<file path="config.mk">
export PLATFORM = asap7
export DESIGN_NAME = fakepll7_ctrl
export DESIGN_NICKNAME = d
export VERILOG_FILES = /design/src/rtl/fakepll7_ctrl.sv
export SDC_FILE = /design/constraint.sdc
export NUM_CORES = 1
export LEC_CHECK = 0
export BUFFER_PORTS_ARGS = -buffer_cell BUFx2_ASAP7_75t_R
export CAP_MARGIN = 10
export CORE_MARGIN = 1.2
export CORE_UTILIZATION = 57
export CORNER = WC
export DETAILED_ROUTE_END_ITERATION = 10
export HOLD_SLACK_MARGIN = 15.0
export PLACE_DENSITY = 0.94
export SLEW_MARGIN = 20
export SYNTH_ARGS = -nofsm -noshare
export SYNTH_HDL_FRONTEND = slang
export SYNTH_SLANG_ARGS = --single-unit
export TNS_END_PERCENT = 5
</file>
<file path="constraint.sdc">
# times in ps, capacitances in fF
create_clock -name clk -period 1520 [get_ports clk]
set_clock_uncertainty 20 [all_clocks]
set_input_delay 76 -clock clk [delete_from_list [all_inputs] [get_ports clk]]
set_output_delay 76 -clock clk [all_outputs]
set_load 2 [all_outputs]
</file>
<file path="src/rtl/fakepll7_ctrl.sv">
// Power-up, lock-supervision and reconfiguration sequencer for the fakepll7 macro.
// All PLL pins and status outputs are registered from the decoded next state.
module fakepll7_ctrl #(
  parameter int NOUT    = 8,
  parameter int DIVFBW  = 16,
  parameter int RSTCYC  = 16,
  parameter int LOCKTO  = 4096,
  parameter int STABCYC = 64
) (
  input  logic                clk,
  input  logic                reset,
  input  logic                start,
  input  logic                cfg_valid,
  output logic                cfg_ready,
  input  logic [7:0]          cfg_divin,
  input  logic [DIVFBW-1:0]   cfg_divfb,
  input  logic [NOUT*8-1:0]   cfg_divout,
  input  logic [NOUT-1:0]     cfg_clken,
  output logic                pll_reset,
  output logic                pll_en,
  output logic                pll_bypass,
  output logic [NOUT-1:0]     pll_clken,
  output logic [7:0]          pll_divin,
  output logic [DIVFBW-1:0]   pll_divfb,
  output logic [NOUT*8-1:0]   pll_divout,
  input  logic                pll_freqlock,
  input  logic                pll_phaselock,
  output logic                locked,
  output logic                fail,
  output logic                lost_lock,
  input  logic                lost_lock_clr,
  output logic [2:0]          state
);

  localparam int RW = $clog2(RSTCYC);
  localparam int TW = $clog2(LOCKTO);
  localparam int SW = $clog2(STABCYC);

  localparam logic [RW-1:0] RST_LAST  = RW'(RSTCYC - 1);
  localparam logic [TW-1:0] TO_LAST   = TW'(LOCKTO - 1);
  localparam logic [SW-1:0] STAB_LAST = SW'(STABCYC - 1);

  typedef enum logic [2:0] {
    S_IDLE = 3'd0,
    S_RST  = 3'd1,
    S_LOCK = 3'd2,
    S_STAB = 3'd3,
    S_RUN  = 3'd4,
    S_FAIL = 3'd5
  } state_t;

  state_t          state_r;
  state_t          nxt_s;
  logic            fl_meta_r;
  logic            fl_sync_r;
  logic            pl_meta_r;
  logic            pl_sync_r;
  logic            lk_s;
  logic            accept_s;
  logic            loss_s;
  logic [RW-1:0]   rst_cnt_r;
  logic [TW-1:0]   to_cnt_r;
  logic [SW-1:0]   stab_cnt_r;
  logic [NOUT-1:0] clken_r;

  assign state    = state_r;
  assign lk_s     = fl_sync_r & pl_sync_r;
  assign accept_s = cfg_valid & cfg_ready;
  // A loss only counts when the sequencer is actually going to resequence.
  assign loss_s   = start & (state_r == S_RUN) & ~lk_s;

  // Two-flop synchronisers for the asynchronous lock indicators.
  always_ff @(posedge clk or posedge reset) begin
    if (reset) begin
      fl_meta_r <= 1'b0;
      fl_sync_r <= 1'b0;
      pl_meta_r <= 1'b0;
      pl_sync_r <= 1'b0;
    end else begin
      fl_meta_r <= pll_freqlock;
      fl_sync_r <= fl_meta_r;
      pl_meta_r <= pll_phaselock;
      pl_sync_r <= pl_meta_r;
    end
  end

  // Next-state decode; dropping start overrides every other transition.
  always_comb begin
    nxt_s = state_r;
    if (!start) begin
      nxt_s = S_IDLE;
    end else begin
      case (state_r)
        S_IDLE: nxt_s = S_RST;
        S_RST: begin
          if (rst_cnt_r == RST_LAST) nxt_s = S_LOCK;
          else                       nxt_s = S_RST;
        end
        S_LOCK: begin
          if (lk_s)                    nxt_s = S_STAB;
          else if (to_cnt_r == TO_LAST) nxt_s = S_FAIL;
          else                         nxt_s = S_LOCK;
        end
        S_STAB: begin
          if (!lk_s)                       nxt_s = S_LOCK;
          else if (stab_cnt_r == STAB_LAST) nxt_s = S_RUN;
          else                             nxt_s = S_STAB;
        end
        S_RUN: begin
          if (!lk_s || accept_s) nxt_s = S_RST;
          else                   nxt_s = S_RUN;
        end
        S_FAIL:  nxt_s = S_FAIL;
        default: nxt_s = S_IDLE;
      endcase
    end
  end

  // Sequencer state, saturating counters, config registers and registered pins.
  always_ff @(posedge clk or posedge reset) begin
    if (reset) begin
      state_r    <= S_IDLE;
      rst_cnt_r  <= '0;
      to_cnt_r   <= '0;
      stab_cnt_r <= '0;
      clken_r    <= '0;
      pll_divin  <= 8'd0;
      pll_divfb  <= '0;
      pll_divout <= '0;
      pll_reset  <= 1'b1;
      pll_en     <= 1'b0;
      pll_bypass <= 1'b1;
      pll_clken  <= '0;
      locked     <= 1'b0;
      fail       <= 1'b0;
      lost_lock  <= 1'b0;
      cfg_ready  <= 1'b1;
    end else begin
      state_r <= nxt_s;

      if (state_r != S_RST)          rst_cnt_r <= '0;
      else if (rst_cnt_r != RST_LAST) rst_cnt_r <= rst_cnt_r + RW'(1);

      // Timeout restarts only from RST so a chattering lock still expires.
      if (state_r == S_RST)
        to_cnt_r <= '0;
      else if ((state_r == S_LOCK || state_r == S_STAB) && to_cnt_r != TO_LAST)
        to_cnt_r <= to_cnt_r + TW'(1);

      if (state_r != S_STAB)                   stab_cnt_r <= '0;
      else if (lk_s && stab_cnt_r != STAB_LAST) stab_cnt_r <= stab_cnt_r + SW'(1);

      if (accept_s) begin
        pll_divin  <= cfg_divin;
        pll_divfb  <= cfg_divfb;
        pll_divout <= cfg_divout;
        clken_r    <= cfg_clken;
      end

      if (loss_s)             lost_lock <= 1'b1;
      else if (lost_lock_clr) lost_lock <= 1'b0;

      cfg_ready <= (nxt_s == S_IDLE) || (nxt_s == S_RUN);
      locked    <= (nxt_s == S_RUN);
      fail      <= (nxt_s == S_FAIL);

      case (nxt_s)
        S_RST: begin
          pll_reset  <= 1'b1;
          pll_en     <= 1'b1;
          pll_bypass <= 1'b1;
          pll_clken  <= '0;
        end
        S_LOCK, S_STAB: begin
          pll_reset  <= 1'b0;
          pll_en     <= 1'b1;
          pll_bypass <= 1'b1;
          pll_clken  <= '0;
        end
        S_RUN: begin
          pll_reset  <= 1'b0;
          pll_en     <= 1'b1;
          pll_bypass <= 1'b0;
          pll_clken  <= clken_r;
        end
        default: begin
          pll_reset  <= 1'b1;
          pll_en     <= 1'b0;
          pll_bypass <= 1'b1;
          pll_clken  <= '0;
        end
      endcase
    end
  end

endmodule

</file>
After elaboration in Yosys (flattened, before gate mapping)
Index checks and enable logic that the tools add are counted.

$add $sub $neg: 3. Eq/ne operators: 18. Muxes and demuxes: 20. Bitwise logic cells: 5. Reduce and logical (&&, ||, !) cells: 14.

Operators with widths (count): 2-to-1 mux 12 bit (2); 2-to-1 mux 3 bit (6); case mux 3 bit (6 select lines) (1); adder 12 x 1 -> 12 bit (second input constant) (1); == test 12 bit (second input constant) (1); == test 3 x 2 -> 1 bit (second input constant) (4); == test 3 bit (second input constant) (4); 2-to-1 mux 6 bit (2); != test 12 bit (second input constant) (1); 2-to-1 mux 4 bit (2); 2-to-1 mux 8 bit (1); nonzero test 2 bit (4); adder 6 x 1 -> 6 bit (second input constant) (1); == test 3 x 1 -> 1 bit (second input constant) (2); == test 6 bit (second input constant) (1); zero test 3 bit (2); != test 6 bit (second input constant) (1); 2-to-1 mux 1 bit (5); adder 4 x 1 -> 4 bit (second input constant) (1); AND 1 bit (4); == test 4 bit (second input constant) (1); != test 4 bit (second input constant) (1); OR reduction 4 bit (1); logical OR 1 bit (3); other kinds (7) (8).

Flip-flop bits (word level): 140. Input port bits: 103. Logic and storage cells: 80.

Longest topological paths before layout
Depth in word-level cells: 9. Mapped depth: 7.

Worst setup path after synthesis
No wires, ideal clock.

Kind: register -> register. Start: register to_cnt_r[0]. End: register to_cnt_r[11]. Setup time: 37.1 ps. Arrival time: 434.1 ps. Data required time: 1462.9 ps. Slack: 1028.8 ps. Stages on the path, launching flop included: 6. Path buffers: 0. Period minus slack after synthesis: 491.2 ps. Cells stage by stage: DFFASRHQNx1 -> OR4x1 -> OR3x2 -> OR5x1 -> OR5x1 -> AOI21x1.

Cells in the longest elaborated chain, start to end: 3. Elaborated cells on any way between the ends: 6.

RTL lines: start, declared (line 62) `logic [TW-1:0] to_cnt_r;`; start signal, assigned (line 148) `to_cnt_r <= to_cnt_r + TW'(1);`; adder 12 x 1 -> 12 bit or != test 12 bit (tied branches) (line 148, 147); 2-to-1 mux 12 bit or logical AND 1 bit (tied branches) (line 147) `else if ((state_r == S_LOCK || state_r == S_STAB) && to_cnt_r != TO_LAST)`; 2-to-1 mux 12 bit or nonzero test 2 bit (tied branches).

Parallel ways exist; a longest one is shown, timed or not. The select of a mux whose other input is x is not followed. A chain may end at the register's enable or synchronous reset.

Final worst setup path
Start: register cfg_ready. End: register pll_divout[7].

Cells in the longest elaborated chain, start to end: 1.

RTL lines: start, declared (line 14) `output logic cfg_ready,`; start signal, assigned (line 163) `cfg_ready <= (nxt_s == S_IDLE) || (nxt_s == S_RUN);`; AND 1 bit (line 68) `assign accept_s = cfg_valid & cfg_ready;`; end signal, assigned (line 156) `pll_divout <= cfg_divout;`; end, declared (line 25) `output logic [NOUT*8-1:0] pll_divout,`.

No other way between the ends.

==> results.ini <==
[timing]
tightest_slew_ps = 245.9
hold_violations = 0
fin_crit_sh_pct = 40.86
fin_setup_tns_ps = 0
setup_viol = 0
min_period_ps = 621.1
slew_headroom_pct = 23.16
max_freq_mhz = 1610
grt_setup_unrepaired = no
finalMaxSlewViolations = 0

[detailed_routing]
wl_m2_um = 744
dr.first_iter.drc_count = 272
via_per_inst = 6.635
wl_per_cell_um = 2.240
postRouteAntennaNets = 0
dr.max_layer_used = M5
vias = 8546
routed-wl-m3_mm = 1.504
routed_wl_mm = 2.885
dr.pass1.iters = 4
wl_m4_um = 438
drcViolationCount = 0

[floorplanning]
fp.dieH_um = 15.05
initial_core_util_pct = 58.36
fp.dieArea_um2 = 226.4
core-area_um2 = 156.3
ios = 209
die_w_um = 15.05
rows = 46

[critical_path]
r2r.worst_path.cells = 4
start_kind = register
crit_fanout = 60
end_kind = register
crit_required_ps = 1589
cp_num_cells = 4
rr_startpoint = cfg_ready
arrival_ps = 690
cp_top_family = buffers and inverters
reg2reg_slack_ps = 899
criticalPathCategory = reg -> reg
crit_slowest_cell = NAND2x1
reg2reg_to = pll_divout[7]
critPathMaxStageDelay_ps = 142
crit_buf_inv = 2
crit_chain = INVx3 > NAND2x1 > BUFx3 > OA21x2

[final_layout]
antennaDiodeCount = 0
fillers = 522
drive_gt1_share_pct = 52.59
areaGrowthSynthToFinish_pct = 49.51
utilization_pct = 87.26
final_common_cell = BUFx2
seq_area_um2 = 53.07
mostFrequentLayoutCells = BUFx2, DFFASRHQNx1, TIEHIx1, INVx1, AO21x1
fin_nets = 1287
multi_input_area_um2 = 29.67

[hold_path]
holdPathStages = 4
hp-start = cfg_divfb[10]
worstHoldPathType = in -> reg
holdPathEnd = pll_divfb[10]

[run]
cap_violations = 0

[run_status]
outcome = finished clean

[logic_synthesis]
ys_top_cells_by_area = DFFASRHQNx1, OA21x2, AO21x1
synth_top_area_share_pct = 58.19
synth-warning-count = 1
synth_area_um2 = 91.20
ys_seq_area_share_pct = 58.19
ys_ff_latch = 140
yosysTopAreaCell = DFFASRHQNx1
ys_types = 33
syn_inst = 604
synth_area_per_cell_um2 = 0.1510

[power_and_ir_drop]
vdd_drop_max_mv = 0.7294
power_frac_seq_pct = 36.8
power_density_nw_per_um2 = 1619
p_sw_share_pct = 29.61
p_sw_mw = 0.06537
combPwrFrac_pct = 25.9
finalPower_mw = 0.2208
pwr-share-clk_pct = 37.3
internal-power_mw = 0.1541
p_leak_nw = 1343

[cts]
cts_num_sinks = 140
clockRootBuffer = BUFx4
cts_tree = done
cts.htree.levels = 4
clk_latency_ps = 123
cts_resized = 0
cts_buffers = 17
clk_pin_slew_worst_paths_ps = 24
clock_path_buffers = 2

[placement]
hpwl_mm = 1.447
portBuffers = 208
place_congestion = 0.5748

[grt]
grt_start_max_net_pins = 87
track_usage_pct = 13.76
grt_overflow_total = 0
grt_pass1_vias = 7693
grt_pass1_wl_mm = 3.940

## synthesized netlist by cell type, drive strengths merged
master and number:
OA21 100, AND2 10, AND3 21, TIEHI 1
OR3 10, DFFASRHQN 140, NOR3 3, AO21 101
BUF 40, OA31 1, AND5 1, OAI21 5
NAND2 12, NOR2 4, OR4 7, AOI211 1
XNOR2 1, XOR2 5, AO22 2, INV 122
OR2 2, OA211 5, AOI21 6, OR5 3
NAND3 1
## per-layer routing
layer	GRT usage, %	vias up
M4	5.582	179
M7	0	-
M1	-	2970
M2	25.99	4432
M6	0	0
M3	30.20	965
M5	5.457	0
## power by group through the flow
stage,sequential (mW),clock (mW),combinational (mW)
2_1_floorplan,0.0819,0,0.0311
3_3_place_gp,0.0817,0,0.0443
3_5_place_dp,0.0819,0,0.0449
4_1_cts,0.0805,0.0813,0.0523
5_1_grt,0.0813,0.0853,0.0590
6_report,0.0812,0.0824,0.0572
## what timing repair did
| item | in CTS | in global routing |
|---|---|---|
| endpoints found under the hold margin | 159 | 39 |
| setup endpoints to repair | 0 | 0 |
| setup buffers | 0 | 0 |
| hold buffers | 208 | 39 |
## worst max path at each step
stage,end,slack (ps),from
after floorplan,cfg_ready,568,reset
after global placement,pll_divout[58],941,cfg_ready
after detailed placement,pll_divfb[3],938,cfg_ready
after CTS,pll_divfb[4],934,cfg_ready
after global routing,pll_divout[10],896,cfg_ready
final,pll_divout[7],899,cfg_ready
## per-stage QoR
| stage | setup WS [ps] | cell area, um2 | std cells | hold slack (ps) |
|---|---|---|---|---|
| floorplan | 567.6 | 97.28 | 743 | 37.14 |
| global placement | 941.2 | 112.6 | 1008 | 47.88 |
| detailed placement | 938.4 | 112.6 | 1008 | 48.66 |
| CTS | 934.0 | 132.9 | 1247 | 16.04 |
| global route | 895.8 | 136.4 | 1288 | 12.99 |
| finish | 898.9 | 136.4 | 1288 | 19.68 |
## cell families (layout without fill, tap and decap cells)
kind of cell | Yosys count | count (layout) | share of synthesized area, %
AND/OR/NAND/NOR | 74 | 74 | 7.834
other | 1 | 140 | 0.04796
AO/OA/AOI/OAI | 221 | 221 | 23.65
buffers and inverters | 162 | 615 | 9.225
XOR/XNOR | 6 | 6 | 1.055
flip-flops | 140 | 140 | 58.19
## registers in the layout, summed over array words and instances (netlist names)
signal      flops
pll_divout     64
pll_divfb      16
to_cnt_r       12
clken_r         8
pll_clken       8
pll_divin       8
stab_cnt_r      6
rst_cnt_r       4
state           3
cfg_ready       1
fail            1
fl_meta_r       1
fl_sync_r       1
locked          1
lost_lock       1
pl_meta_r       1
pl_sync_r       1
pll_bypass      1
pll_en          1
pll_reset       1
## tightest hold or removal path, stage by stage
cell and delay (ps):
BUFx2 23, BUFx2 27, BUFx2 27, OA21x2 35
## final cells by class
cell class,count,area share [%]
tap,92,1.967
multi-input combinational,301,21.76
tie,140,4.491
timing repair buffer,462,25.13
inverter,122,4.021
clock inverter,8,0.5026
sequential,140,38.92
clock buffer,23,3.208
Power figures use the tool's default switching activity.
